--- src/rtl/constraint_sample_sequencer_if.sv ---
// rtl/constraint_sample_sequencer_if.sv - satisfying-sample output stream
interface constraint_sample_sequencer_if #(
  parameter int VEC_W = 96
);
  logic             sample_valid;
  logic             sample_ready;
  logic [VEC_W-1:0] sample_data;

  modport master (output sample_valid, output sample_data, input sample_ready);
  modport slave  (input sample_valid, input sample_data, output sample_ready);
endinterface

--- src/rtl/constraint_sample_sequencer.sv ---
// rtl/constraint_sample_sequencer.sv - LFSR candidate generator and sampler for a constraint checker
module constraint_sample_sequencer #(
  parameter int          VEC_W     = 96,
  parameter int          CHK_LAT   = 0,
  parameter int          MAX_TRIES = 1024,
  parameter logic [31:0] SEED      = 32'hACE1_2024
) (
  input  logic                          clk,
  input  logic                          rst_n,
  input  logic                          start,
  input  logic [15:0]                   num_req,
  input  logic                          abort,
  input  logic                          seed_load,
  input  logic [31:0]                   seed_in,
  output logic [VEC_W-1:0]              cand,
  input  logic                          chk_sat,
  constraint_sample_sequencer_if.master smp,
  output logic                          busy,
  output logic                          done,
  output logic                          fail,
  output logic [15:0]                   try_cnt,
  output logic [15:0]                   acc_cnt
);
  localparam int          NCHUNK = (VEC_W + 31) / 32;
  localparam int          FCW    = (NCHUNK > 1) ? $clog2(NCHUNK) : 1;
  localparam int          WCW    = (CHK_LAT > 0) ? $clog2(CHK_LAT + 1) : 1;
  localparam logic [31:0] MASK   = 32'h8020_0003;
  localparam logic [15:0] MAX_T  = 16'(MAX_TRIES);

  typedef enum logic [2:0] {IDLE, FILL, WAIT, EVAL, HOLD} state_t;

  state_t           state, state_d;
  logic [31:0]      lfsr;
  logic [31:0]      lfsr_nx;
  logic [VEC_W-1:0] cand_fill;
  logic [FCW-1:0]   fcnt;
  logic [WCW-1:0]   wcnt;
  logic [15:0]      num_req_q;
  logic [15:0]      try_inc;
  logic [15:0]      acc_inc;
  logic             fill_last;
  logic             handshake;

  assign lfsr_nx   = {1'b0, lfsr[31:1]} ^ (lfsr[0] ? MASK : 32'h0);
  assign fill_last = (fcnt == FCW'(NCHUNK - 1));
  assign handshake = (state == HOLD) && smp.sample_ready;
  // counters stick at all-ones instead of wrapping
  assign try_inc   = (try_cnt == 16'hFFFF) ? try_cnt : try_cnt + 16'd1;
  assign acc_inc   = (acc_cnt == 16'hFFFF) ? acc_cnt : acc_cnt + 16'd1;

  // each fill cycle shifts the freshly stepped LFSR word into the low end
  generate
    if (VEC_W > 32) begin : g_wide
      assign cand_fill = {cand[VEC_W-33:0], lfsr_nx};
    end else begin : g_narrow
      assign cand_fill = lfsr_nx[VEC_W-1:0];
    end
  endgenerate

  assign busy             = (state != IDLE);
  assign smp.sample_valid = (state == HOLD);
  assign smp.sample_data  = cand;

  // state register
  always_ff @(posedge clk or negedge rst_n) begin
    if (!rst_n) state <= IDLE;
    else        state <= state_d;
  end

  // next-state decode; abort overrides everything
  always_comb begin
    state_d = state;
    unique case (state)
      IDLE: if (start) state_d = (num_req == 16'd0) ? IDLE : FILL;
      FILL: if (fill_last) state_d = (CHK_LAT == 0) ? EVAL : WAIT;
      WAIT: if (wcnt == WCW'(1)) state_d = EVAL;
      EVAL: begin
        if (chk_sat)               state_d = HOLD;
        else if (try_inc == MAX_T) state_d = IDLE;
        else                       state_d = FILL;
      end
      HOLD: if (smp.sample_ready) state_d = (acc_inc == num_req_q) ? IDLE : FILL;
      default: state_d = IDLE;
    endcase
    if (abort) state_d = IDLE;
  end

  // datapath: LFSR, candidate, counters and status pulses
  always_ff @(posedge clk or negedge rst_n) begin
    if (!rst_n) begin
      lfsr      <= SEED;
      cand      <= '0;
      fcnt      <= '0;
      wcnt      <= '0;
      num_req_q <= 16'd0;
      try_cnt   <= 16'd0;
      acc_cnt   <= 16'd0;
      done      <= 1'b0;
      fail      <= 1'b0;
    end else begin
      done <= 1'b0;
      fail <= 1'b0;
      unique case (state)
        IDLE: if (!abort) begin
          // the seed lands before FILL starts, so a same-cycle start uses it
          if (seed_load) lfsr <= (seed_in == 32'h0) ? 32'h1 : seed_in;
          if (start) begin
            num_req_q <= num_req;
            try_cnt   <= 16'd0;
            acc_cnt   <= 16'd0;
            fcnt      <= '0;
            if (num_req == 16'd0) done <= 1'b1;
          end
        end
        FILL: begin
          lfsr <= lfsr_nx;
          cand <= cand_fill;
          fcnt <= fill_last ? '0 : fcnt + FCW'(1);
          wcnt <= WCW'(CHK_LAT);
        end
        WAIT: wcnt <= wcnt - WCW'(1);
        EVAL: if (!chk_sat) begin
          try_cnt <= try_inc;
          if (try_inc == MAX_T && !abort) fail <= 1'b1;
        end
        HOLD: if (handshake) begin
          // an accepted sample counts even when abort lands on the same cycle
          acc_cnt <= acc_inc;
          try_cnt <= 16'd0;
          if (acc_inc == num_req_q && !abort) done <= 1'b1;
        end
        default: ;
      endcase
    end
  end
endmodule
--- src/flat_wrapper.sv ---
// flat-port wrapper written by rule: the top's interface ports become plain ports
module constraint_sample_sequencer_flat 
#(
  parameter int          VEC_W     = 96,
  parameter int          CHK_LAT   = 0,
  parameter int          MAX_TRIES = 1024,
  parameter logic [31:0] SEED      = 32'hACE1_2024
)
  (clk, rst_n, start, num_req, abort, seed_load, seed_in, cand, chk_sat, busy, done, fail, try_cnt, acc_cnt, smp_sample_valid, smp_sample_data, smp_sample_ready);
  constraint_sample_sequencer_if #(.VEC_W(VEC_W)) smp_i ();
  input  logic clk;
  input  logic rst_n;
  input  logic start;
  input  logic [15:0] num_req;
  input  logic abort;
  input  logic seed_load;
  input  logic [31:0] seed_in;
  output logic [VEC_W-1:0] cand;
  input  logic chk_sat;
  output logic busy;
  output logic done;
  output logic fail;
  output logic [15:0] try_cnt;
  output logic [15:0] acc_cnt;
  output wire logic [$bits(smp_i.sample_valid)-1:0] smp_sample_valid;
  output wire logic [$bits(smp_i.sample_data)-1:0] smp_sample_data;
  input wire logic [$bits(smp_i.sample_ready)-1:0] smp_sample_ready;
  assign smp_sample_valid = smp_i.sample_valid;
  assign smp_sample_data = smp_i.sample_data;
  assign smp_i.sample_ready = smp_sample_ready;
  constraint_sample_sequencer #(.VEC_W(VEC_W), .CHK_LAT(CHK_LAT), .MAX_TRIES(MAX_TRIES), .SEED(SEED)) u_core (.clk(clk), .rst_n(rst_n), .start(start), .num_req(num_req), .abort(abort), .seed_load(seed_load), .seed_in(seed_in), .cand(cand), .chk_sat(chk_sat), .smp(smp_i), .busy(busy), .done(done), .fail(fail), .try_cnt(try_cnt), .acc_cnt(acc_cnt));
endmodule
--- config.mk ---
export PLATFORM = ihp-sg13g2
export DESIGN_NAME = constraint_sample_sequencer_flat
export DESIGN_NICKNAME = d
export VERILOG_FILES = /design/src/rtl/constraint_sample_sequencer_if.sv /design/src/rtl/constraint_sample_sequencer.sv /design/src/flat_wrapper.sv
export SDC_FILE = /design/constraint.sdc
export NUM_CORES = 1
export LEC_CHECK = 0
export BUFFER_PORTS_ARGS = -buffer_cell sg13g2_buf_4
export CAP_MARGIN = 5
export CORE_UTILIZATION = 50
export DETAILED_ROUTE_END_ITERATION = 12
export PLACE_DENSITY = 0.81
export SLEW_MARGIN = 10
export SYNTH_ARGS = -nofsm -noshare
export SYNTH_HDL_FRONTEND = slang
export SYNTH_SLANG_ARGS = --single-unit
--- constraint.sdc ---
create_clock -name clk -period 2 [get_ports clk]
set_clock_uncertainty 0.15 [all_clocks]
set_input_delay 0.3 -clock clk [delete_from_list [all_inputs] [get_ports clk]]
set_output_delay 0.3 -clock clk [all_outputs]
set_load 0.1 [all_outputs]
Word-level counts from Yosys, hierarchy flattened
Index checks and enable logic that the tools add are counted.
{"block": "classes", "n_addsub": 4, "eq_ne": 18, "mux": 38, "bitwise": 2, "reduce_logical": 18}
{"op": "$mux 32", "n": 4}
{"op": "$mux 16", "n": 7}
{"op": "$pmux 32 s2", "n": 1}
{"op": "$pmux 16 s3", "n": 1}
{"op": "$add 16x1->16 const B", "n": 2}
{"op": "$eq 16x16->1 const B", "n": 2}
{"op": "$logic_not 32->1", "n": 1}
{"op": "$pmux 16 s2", "n": 1}
{"op": "$xor 31x32->32", "n": 1}
{"op": "$mux 3", "n": 6}
{"op": "$eq 16x11->1 const B", "n": 1}
{"op": "$eq 16x16->1", "n": 1}
{"op": "$logic_not 16->1", "n": 1}
{"op": "$pmux 3 s5", "n": 1}
{"op": "$mux 1", "n": 11}
{"op": "$ne 3x2->1 const B", "n": 3}
{"op": "$reduce_and 3->1", "n": 3}
{"op": "$ne 2x2->1 const B", "n": 4}
{"op": "$reduce_and 4->1", "n": 2}
{"op": "$eq 3x2->1 const B", "n": 2}
{"op": "$mux 2", "n": 3}
{"op": "$reduce_bool 2->1", "n": 3}
{"op": "$reduce_bool 3->1", "n": 2}
{"op": "$reduce_and 5->1", "n": 1}
{"op": "13 further kinds", "n": 16}
{"block": "totals", "ff_bits": 184, "in_bits": 55}

Logic depth before layout (Yosys ltp)
Gate-level depths: netlist of run 1.
{"block": "depth", "word_depth": 7, "depth_mapped": 11, "ltp_nobuf": 8}

Worst setup path before layout of run 1
No wires, ideal clock.
{"block": "synth_timing", "kind": "register to register", "from": "register u_core.acc_cnt[2]", "to": "register u_core.done", "arrival_ps": 1867, "slack_ps": -150, "stages_incl_launch_ff": 11, "n_path_buf": 2, "cell_sequence": "dfrbpq_1 buf_8 nand4_1 buf_2 nor4_2 mux2_1 xor2_1 nor3_1 nand4_1 or4_1 o21ai_1"}
{"block": "synth_between", "elab_chain_cells": 7, "word_cells_on_any_way": 8, "cone_classes": "add/sub: 1; eq/ne: 2; mux: 4; reduce/logical: 1"}
{"item": "from (decl)", "line": "constraint_sample_sequencer.sv:22", "source": "output logic [15:0] acc_cnt"}
{"item": "from (signal assigned)", "line": "constraint_sample_sequencer.sv:128", "source": "acc_cnt <= acc_inc;"}
{"item": "$add 16x1->16 / $eq 16x16->1 (equally long branches)", "line": "constraint_sample_sequencer.sv:49", "source": "assign acc_inc = (acc_cnt == 16'hFFFF) ? acc_cnt : acc_cnt + 16'd1;"}
{"item": "$mux 16 *", "line": "constraint_sample_sequencer.sv:49"}
{"item": "$eq 16x16->1 *", "line": "constraint_sample_sequencer.sv:130", "source": "if (acc_inc == num_req_q && !abort) done <= 1'b1;"}
{"item": "$logic_and 1x1->1 *", "line": "constraint_sample_sequencer.sv:130"}
{"item": "$mux 1 *", "line": "constraint_sample_sequencer.sv:130"}
{"item": "$mux 1 *", "line": "constraint_sample_sequencer.sv:126", "source": "HOLD: if (handshake) begin"}
{"item": "$pmux 1 s2 *", "line": "constraint_sample_sequencer.sv:103", "source": "unique case (state)"}
{"item": "to (signal assigned)", "line": "constraint_sample_sequencer.sv:101", "source": "done <= 1'b0;"}
{"item": "to (signal assigned)", "line": "constraint_sample_sequencer.sv:112", "source": "if (num_req == 16'd0) done <= 1'b1;"}
{"item": "to (signal assigned)", "line": "constraint_sample_sequencer.sv:130"}
{"item": "to (decl)", "line": "constraint_sample_sequencer.sv:19", "source": "output logic done,"}
Every way passes the cells marked *; elsewhere a longest branch is shown, timed or not.
A chain may end at the register's enable or synchronous reset.

Worst setup path after layout of run 1
{"block": "layout_timing", "from": "register u_core.acc_cnt[0]", "to": "register u_core.done"}
The elaborated chain is that of the path after synthesis.

==> results.md, run 1 <==
* Outcome: complete, but fails checks
* Violated checks: fanout limit
* CP Data Required Time at 2080 ps
* Final RePlAce weighted congestion at 0.518
* DRT Pass-1 Iters at 5
* Crit path launch type: register
* Post-Synthesis Cells at 920
* Final Hold Violating Endpoints at 0
* RSZ-0062 raised after global routing: yes
* Synthesis Warnings at 1
* Max-slew violation count at 0
* CTS tree: done
* Metal4 WL at 1600 um
* Mapped Area at 16300 um^2
* H-tree levels at 5
* Yosys reg bits at 184
* Largest net degree at the start of global routing at 17
* Slowest CP cell: nor4_1
* Max Clock Freq at 0.532 GHz
* Crit end category: register
* Total power at 22200 uW
* Vias/cell at 6.27
* Vias in the first global route at 7681
* Initial antenna violation count at 0
* Clock Tree Root: buf_8
* Max rail drop VDD at 11.6 mV
* Min Hold Slack at 18.6 ps
* Max Cap Violations at 0
* Core ar. at 32000 um^2
* Tightest Pin Transition at 305 ps
* Commonest non-fill, non-tap cells in the layout: buf_4, dfrbpq_1, o21ai_1, buf_1, nand2_1
* Remaining Overflow, GRT at 0
* Syn Nets at 975
* Hold Path Class: input pin to async pin
* Worst path cell trace: buf_1 -> nand3_1 -> buf_1 -> or2_1 -> nor4_1 -> a221oi_1 -> or4_1 -> or4_1 -> o21ai_1
* Crit-path max cell delay at 250 ps
* Fin Setup TNS at 0 ps
* CTS Buffer Depth at 3
* Die width at 216 um
* Area delta synth->final at 35.3%
* TAP cells at 0
* Post-DP HPWL at 29300 um
* Commonest non-fill, non-tap cell in the layout: buf_4
* WL/cell at 31.8 um
* Initial core utilization at 51.0%
* Pins over their fanout limit at 1
* Clock sink count at 184
* Post-route ant nets at 0
* Final setup vio count at 0
* Die area at 46500 um^2
* WS Path Type: register to register
* First-pass GRT wire length at 57300 um
* Minimum clock period at 1880 ps
* Worst path top cell family by delay: simple AND/OR/NAND/NOR gates
* GRT Util Overall at 10.8%
* Clock-pin transition on the worst setup and hold timing paths at 30 ps
* Crit path DAT at 1960 ps
* Rel. slew slack at 87.8%
* P_leak at 0.845 uW
* Sequential area share after synthesis at 55.3%
* Die Span Y at 216 um
* Total CTS buffers at 49
* Routed vias at 7766
* Nets at 1285
* 1st-iter DRT viols at 429
* Diodes inserted at 0
* Maximum fanout along the worst path at 7
* Metal2 wire length at 21100 um
* Final WL at 39400 um
* Final period utilization at 94.1%
* Syn Area/Cell at 17.7 um^2
* Wire length on Metal3 at 16700 um
* CP bufs+invs at 2
* Detailed-route DRC error count at 0
* Netlist cell types at 30
* Site row count at 47
* Worst skew pair latency at 380 ps
* Power Density at 1000 nW/um^2
* IO buf count at 282
* Share of cells above drive strength 1 at 28.8%
* Boundary Pins at 283
-- registers in the layout, indices dropped and copies added (netlist names) --
register and flops:
u_core.fcnt 2, u_core.done 1, u_core.acc_cnt 16, u_core.wcnt 1, u_core.fail 1, u_core.cand 96, u_core.state 3, u_core.lfsr 32
u_core.num_req_q 16, u_core.try_cnt 16
-- logic make-up (layout without fill, tap and decap cells) --
kind of cell,after synthesis,after routing,share of synthesized area [%]
buf+inv,194,512,8.88
mux,88,88,9.79
simple gates,254,254,13.9
compound gates,179,179,10.3
flops,184,184,55.3
xor+xnor,21,21,1.87
-- final timing paths --
| path | start | end | slack, ps | cells after the start |
|---|---|---|---|---|
| max in group asynchronous | rst_n | u_core.cand[62] | 1060 | 4 |
| min | rst_n | u_core.cand[85] | 20 | 1 |
| max reg2reg | u_core.acc_cnt[0] | u_core.done | 120 | 9 |
| min reg2reg | u_core.lfsr[31] | u_core.lfsr[30] | 140 | 1 |
| max | u_core.acc_cnt[0] | u_core.done | 120 | 9 |
| min in group clk | seed_in[6] | u_core.lfsr[6] | 30 | 4 |
-- area by class of cell --
cell class                 count  area, um^2
sequential                   184        9030
fill                        1345        9900
clock buffer                  51        1520
inverter                      32         176
timing repair buffer         421        5450
multi-input combinational    542        5850
clock inverter                 8        43.5
-- per-layer routing --
metal   GRT usage (%)  share of wire (%)  vias up
Metal5              0                  0        -
Metal4          0.399                4.1        0
Metal3           16.0                 42      253
Metal2           28.0                 54     3666
Metal1              -                  -     3847
-- worst register-to-register path, stage delays in order (launching register included) --
cell and delay [ps]:
dfrbpq_2 220, buf_1 150, nand3_1 130, buf_1 120
or2_1 110, nor4_1 250, a221oi_1 150, or4_1 230
or4_1 210, o21ai_1 40
-- stage by stage --
step | area (um^2) | cells | utilization [%] | setup WS, ps
after global placement | 19900 | 1144 | 62.4 | 191
after CTS | 21900 | 1226 | 68.4 | 62.4
after detailed placement | 19900 | 1144 | 62.4 | 91.1
after global routing | 22100 | 1238 | 69.0 | -27.4
after floorplan | 16300 | 920 | - | 16.4
final | 22100 | 1238 | 69.0 | 119
-- power breakdown --
part	switching, uW	internal, uW
logic	7690	2990
registers	928	6970
clock network	1210	2400
-- cells in the mapped netlist --
cell / n / area share, %
a21o_1: 1 / 0.078
nor4_2: 3 / 0.40
nor2b_1: 5 / 0.28
buf_1: 149 / 6.6
or2_1: 7 / 0.39
nand3_1: 24 / 1.3
o21ai_1: 109 / 6.1
mux2_1: 88 / 9.8
and4_1: 4 / 0.36
dfrbpq_1: 184 / 55
nor2_1: 24 / 1.1
inv_1: 32 / 1.1
nand3b_1: 1 / 0.078
buf_2: 6 / 0.33
or3_1: 6 / 0.47
a22oi_1: 11 / 0.73
a221oi_1: 5 / 0.44
nand2b_1: 12 / 0.67
xor2_1: 8 / 0.71
and3_1: 4 / 0.31
nand2_1: 91 / 4.0
nor3_1: 15 / 0.83
buf_4: 3 / 0.27
nand4_1: 15 / 1.0
nor4_1: 17 / 1.1
a21oi_1: 53 / 2.9
or4_1: 4 / 0.36
xnor2_1: 13 / 1.2
and2_1: 22 / 1.2
buf_8: 4 / 0.58
-- timing repair --
| action | 4_1_cts | 5_1_grt |
|---|---|---|
| resized for setup | 0 | 1 |
| setup buffers | 0 | 2 |
| hold endpoints to repair | 23 | 10 |
| hold buffers | 23 | 10 |
| setup endpoints to repair | 0 | 3 |
(Power assumes the default switching activity.)
==> run 2, diff against run 1 <==
==> constraint.sdc (replaced) <==
create_clock -name clk -period 2.15 [get_ports clk]
set_clock_uncertainty 0.15 [all_clocks]
set_input_delay 0.3225 -clock clk [delete_from_list [all_inputs] [get_ports clk]]
set_output_delay 0.3225 -clock clk [all_outputs]
set_load 0.1 [all_outputs]
==> results.md, run 2 (synthesized netlist as in run 1, its figures left out) <==
* Outcome: complete, but fails checks
* Violated checks: fanout limit
* Die area at 46500 um^2 (unchanged)
* Total CTS buffers at 49 (unchanged)
* Pins over their fanout limit at 1 (unchanged)
* Initial core utilization at 51.0% (unchanged)
* FF-to-FF Start: u_core.acc_cnt[2]
* GRT Util Overall at 10.3% (-0.53 points)
* Remaining Overflow, GRT at 0 (unchanged)
* Largest register by flop count: u_core.cand
* Vias in the first global route at 7572 (-1.4%)
* Clock sink count at 184 (unchanged)
* Die width at 216 um (unchanged)
* Fin Setup TNS at 0 ps (unchanged)
* Core ar. at 32000 um^2 (unchanged)
* Dpl ws at 222 ps (+131 ps)
* Boundary Pins at 283 (unchanged)
* Vias/cell at 6.10 (-2.8%)
* Worst path cell trace: nand4_1 -> buf_1 -> nor3_1 -> xnor2_1 -> nand4_1 -> o21ai_1 -> nand4_1 -> or4_1 -> o21ai_1
* Slowest CP cell: nand4_1
* Crit path DAT at 2040 ps (+80 ps)
* Power Density at 940 nW/um^2 (-6.4%)
* Die Span Y at 216 um (unchanged)
* Internal power at 11500 uW (-7.3%)
* Crit path launch type: register
* Max reg flops at 96 (unchanged)
* DRT Pass-1 Iters at 5 (unchanged)
* Sw frac at 43.9% (-0.39 points)
* RSZ-0062 raised after global routing: no
* FILL cells at 1456 (+8.3%)
* Crit end category: register
* Combinational Power Share at 48.1% (about the same)
* CTS Buffer Depth at 3 (unchanged)
* Worst skew pair latency at 380 ps (about the same)
* Nets at 1260 (-1.9%)
* Final period utilization at 91.5% (-2.6 points)
* Worst path top cell family by delay: simple AND/OR/NAND/NOR gates
* WS Path Type: register to register
* Max Clock Freq at 0.508 GHz (-4.3%)
* Diodes inserted at 0 (unchanged)
* Final RePlAce weighted congestion at 0.520 (+0.41%)
* Hold_sp: seed_in[26]
* CP bufs+invs at 1 (-1)
* CTS tree: done
* Tightest Pin Transition at 283 ps (-21.7 ps)
* Clock power frac at 16.1% (-0.2 points)
* Minimum clock period at 1970 ps (+85.3 ps)
* Site row count at 47 (unchanged)
* Initial antenna violation count at 0 (unchanged)
* Commonest non-fill, non-tap cells in the layout: buf_4, dfrbpq_1, o21ai_1, nand2_1, mux2_1
* H-tree levels at 5 (unchanged)
* P_leak at 0.844 uW (-0.12%)
* Final WL at 37000 um (-6.2%)
* Clock-pin transition on the worst setup and hold timing paths at 30 ps (about the same)
* Commonest non-fill, non-tap cell in the layout: buf_4
* Routed vias at 7387 (-4.9%)
* Post-DP HPWL at 29300 um (about the same)
* Setup ws final at 183 ps (+64.7 ps)
* Rel. slew slack at 88.7% (+0.87 points)
* WL/cell at 30.5 um (-4.1%)
* Hold Path Class: input pin to register
* CP Data Required Time at 2230 ps (+150 ps)
* First-pass GRT wire length at 55300 um (-3.5%)
* Maximum fanout along the worst path at 7 (unchanged)
* Share of cells above drive strength 1 at 28.5% (-0.27 points)
* Crit-path max cell delay at 290 ps (+40 ps)
* Max-slew violation count at 0 (unchanged)
* Largest regs: u_core.cand x96, u_core.lfsr x32
* Post-route ant nets at 0 (unchanged)
* TAP cells at 0 (unchanged)
* Detailed-route DRC error count at 0 (unchanged)
* Area delta synth->final at 33.1%
* CP Launch Point: u_core.acc_cnt[2]
* 1st-iter DRT viols at 359 (-16%)
* Final Hold Violating Endpoints at 0 (unchanged)
* Largest net degree at the start of global routing at 17 (unchanged)
* Net Sw Power at 8960 uW (-8.8%)
* IO buf count at 282 (unchanged)
* PostCTS Resize Cnt at 0 (unchanged)
* Most frequent cell on the critical path: nand4_1
* Max Cap Violations at 0 (unchanged)
* Max rail drop VDD at 21.4 mV (+85%)
* Seq pwr share at 35.9% (+0.3 points)
* Clock Tree Root: buf_8
* Final setup vio count at 0 (unchanged)
* Post-CTS setup buffers at 0 (unchanged)
-- run 2: changes by cell type in the layout (fill, tap and decap cells not counted) --
cell / delta
dlygate4sd3_1: -14
buf_1: -13
dfrbpq_1: +10
dfrbpq_2: -10
buf_2: +3
buf_4: -2
buf_8: -1
inv_1: +1
inv_2: -1
-- run 2: area by class of cell --
cell class | count | area [um^2] | area share [%]
Timing Repair Buffer | 396 | 5120 | 23.6
Sequential cell | 184 | 9010 | 41.5
Inverter | 32 | 174 | 0.802
Multi-Input combinational cell | 542 | 5850 | 27.0
Clock inverter | 8 | 43.5 | 0.201
Clock buffer | 49 | 1500 | 6.93
-- run 2: path summary, 6_finish.rpt --
check                      depth (start not counted)                  end  slack, ps
max                                                9          u_core.done        180
min                                                4      u_core.lfsr[26]         30
max reg2reg                                        9          u_core.done        180
min reg2reg                                        1      u_core.lfsr[30]        130
max in group asynchronous                          4  u_core.num_req_q[9]       1200
min in group asynchronous                          2      u_core.cand[17]        180
-- run 2: layer usage --
layer	routed length [um]	vias to the layer above	global-route usage, %	share of wire, %
Metal1	-	3798	-	-
Metal2	19400	3440	26.1	52
Metal3	16700	149	15.9	45
Metal4	943	0	0.0570	2.6
Metal5	0	-	0	0
-- run 2: worst min-delay path, delay by kind of cell --
kind / cells / cell delay (ps)
compound gates: 2 / 90
simple gates: 1 / 30
buf+inv: 1 / 70
-- run 2: stage by stage --
step           hold WS [ps]  total power, uW  std cells  util (%)  instance area [um^2]
2_1_floorplan           120            14600        920         -                 16300
3_3_place_gp            133            17000       1135      62.1                 19800
3_5_place_dp            130            17100       1135      62.1                 19800
4_1_cts                13.7            20500       1211      67.9                 21700
5_1_grt                2.70            21100       1211      67.9                 21700
6_report               30.9            20400       1211      67.9                 21700
-- run 2: repair_timing --
| action | CTS | global route |
|---|---|---|
| hold buffers | 19 | 0 |
| endpoints found under the setup margin | 0 | 0 |
| hold endpoints to repair | 19 | 0 |
-- run 2: power groups by stage --
stage | Clock (uW) | Combinational [uW] | Sequential, uW
floorplan | 0 | 4900 | 9700
global placement | 0 | 9680 | 7310
detailed placement | 0 | 9780 | 7350
CTS | 3300 | 9860 | 7340
global route | 3450 | 10200 | 7460
finish | 3280 | 9810 | 7320
==> run 3, diff against run 2 <==
--- a/config.mk
+++ b/config.mk
@@ -14,3 +14,4 @@
 export SYNTH_ARGS = -nofsm -noshare
 export SYNTH_HDL_FRONTEND = slang
 export SYNTH_SLANG_ARGS = --single-unit
+export TNS_END_PERCENT = 100
==> constraint.sdc (replaced) <==
create_clock -name clk -period 2.15 [get_ports clk]
set_clock_uncertainty 0.15 [all_clocks]
set_input_delay 0.43 -clock clk [delete_from_list [all_inputs] [get_ports clk]]
set_output_delay 0.43 -clock clk [all_outputs]
set_load 0.1 [all_outputs]
==> results.md, run 3 (synthesized netlist as in run 1, its figures left out) <==
* First-pass GRT wire length at 55200 um (-0.27%)
* WHS Path Cells at 2 (-2)
* Clock sink count at 184 (unchanged)
* DP Cell Count at 1137 (+0.18%)
* Rel. slew slack at 85.0% (-3.7 points)
* TAP cells at 0 (unchanged)
* Pins over their fanout limit at 1 (unchanged)
* Sequential cell area at 9010 um^2 (unchanged)
* WS Path Type: register to register
* Maximum fanout along the worst path at 7 (unchanged)
* Finished Layout Cells at 1196 (-1.2%)
* Core ar. at 32000 um^2 (unchanged)
* Clock-pin transition on the worst setup and hold timing paths at 30 ps (about the same)
* Final WL at 36700 um (-0.65%)
* IO buf count at 282 (unchanged)
* FILL cells at 1429 (-1.9%)
* Worst skew pair latency at 380 ps (about the same)
* Hold Path Class: input pin to register
* Crit path DAT at 2140 ps (+100 ps)
* Vias in the first global route at 7532 (-0.53%)
* Tightest Pin Transition at 376 ps (+93.0 ps)
* RSZ-0062 raised after global routing: no
* Nets at 1245 (-1.2%)
* Final RePlAce weighted congestion at 0.522 (+0.29%)
* CTS Buffer Depth at 3 (unchanged)
* Violated checks: fanout limit
* Largest regs: u_core.cand x96, u_core.lfsr x32
* Remaining Overflow, GRT at 0 (unchanged)
* Area delta synth->final at 31.3%
* Max Cap Violations at 0 (unchanged)
* H-tree levels at 5 (unchanged)
* Die width at 216 um (unchanged)
* Min Hold Slack at 59.8 ps (+28.8 ps)
* Vias/cell at 6.16 (+1.0%)
* Top sig layer: Metal5
* DRT Pass-1 Iters at 5 (unchanged)
* PostCTS Resize Cnt at 0 (unchanged)
* Share of cells above drive strength 1 at 28.7% (+0.19 points)
* Commonest non-fill, non-tap cell in the layout: buf_4
* Commonest non-fill, non-tap cells in the layout: buf_4, dfrbpq_1, o21ai_1, nand2_1, buf_1
* Initial antenna violation count at 0 (unchanged)
* CP Data Required Time at 2240 ps (about the same)
* Die area at 46500 um^2 (unchanged)
* GRT Util Overall at 10.3% (about the same)
* Minimum clock period at 2050 ps (+82.2 ps)
* CTS tree: done
* Metal4 WL at 963 um (+2.1%)
* Power Density at 952 nW/um^2 (+1.2%)
* Wire length on Metal3 at 16500 um (-0.86%)
* Outcome: complete, but fails checks
* WL/cell at 30.7 um (+0.60%)
* Initial core utilization at 51.0% (unchanged)
* Metal2 wire length at 19200 um (-0.63%)
* Detailed-route DRC error count at 0 (unchanged)
* 1st-iter DRT viols at 360 (+0.28%)
* Worst R2R Path Depth at 8 (-1)
* Final Util at 67.0% (-0.91 points)
* Post-route ant nets at 0 (unchanged)
* Largest register by flop count: u_core.cand
* Die Span Y at 216 um (unchanged)
* Clock Tree Root: buf_8
* Final Hold Violating Endpoints at 0 (unchanged)
* Final period utilization at 95.3% (+3.8 points)
* Max reg flops at 96 (unchanged)
* Multi-input gate area at 5850 um^2 (unchanged)
* Max-slew violation count at 0 (unchanged)
* Crit end category: register
* P_leak at 0.865 uW (+2.5%)
* Final setup vio count at 0 (unchanged)
* Fin Setup TNS at 0 ps (unchanged)
* Boundary Pins at 283 (unchanged)
* Site row count at 47 (unchanged)
* Largest net degree at the start of global routing at 17 (unchanged)
* Max Clock Freq at 0.488 GHz (-4.0%)
* Routed vias at 7369 (-0.24%)
* Diodes inserted at 0 (unchanged)
* Max rail drop VDD at 13.8 mV (-36%)
* Total CTS buffers at 49 (unchanged)
* Post-DP HPWL at 29300 um (about the same)
* Crit path launch type: register
==> run 3: where the power goes <==
group	switching (uW)	internal [uW]
Combinational	7050	2730
Sequential	825	6490
Clock	1070	2220
Total	8950	11400
==> run 3: metrics by stage <==
step | instance area [um^2] | power [uW] | worst slack [ps]
global placement | 19900 | 17000 | 233
global route | 21400 | 21100 | 3.16
detailed placement | 19900 | 17100 | 164
CTS | 21400 | 20500 | 130
finish | 21400 | 20400 | 101
floorplan | 16300 | 14600 | 0.171
==> run 3: layer usage <==
layer	vias to the layer above	GRT usage (%)
Metal5	-	0
Metal4	4	0
Metal3	172	16.2
Metal2	3421	25.8
Metal1	3772	-
==> run 3: critical path, cell delays in order, from the launching register on <==
cell      delay, ps
dfrbpq_1        250
nand4_1         320
nor4_2          320
mux2_1          230
xor2_1          110
nor3_1          120
nand4_1         160
or4_1           220
o21ai_1          40
==> run 3: worst paths after layout <==
path                                        start           endpoint  slack (ps)
worst min-delay path                        abort    u_core.state[2]          60
max in group asynchronous                   rst_n    u_core.cand[74]        1110
min in group asynchronous                   rst_n  u_core.try_cnt[2]         310
worst max-delay path            u_core.acc_cnt[2]        u_core.done         100
worst min register to register    u_core.lfsr[31]    u_core.cand[30]         130
worst max register to register  u_core.acc_cnt[2]        u_core.done         100
==> run 3: repair_timing <==
| action | CTS | global route |
|---|---|---|
| hold endpoints to repair | 0 | 0 |
| hold buffers | 0 | 0 |
| setup buffers | 0 | 2 |
| setup endpoints to repair | 0 | 1 |
==> run 3: area by class of cell <==
type | count | area share [%]
repair buffers | 381 | 22.5
multi-input cells | 542 | 27.3
flip-flops and latches | 184 | 42.1
clock buffers | 49 | 7.02
clock inverters | 8 | 0.203
inverters | 32 | 0.813
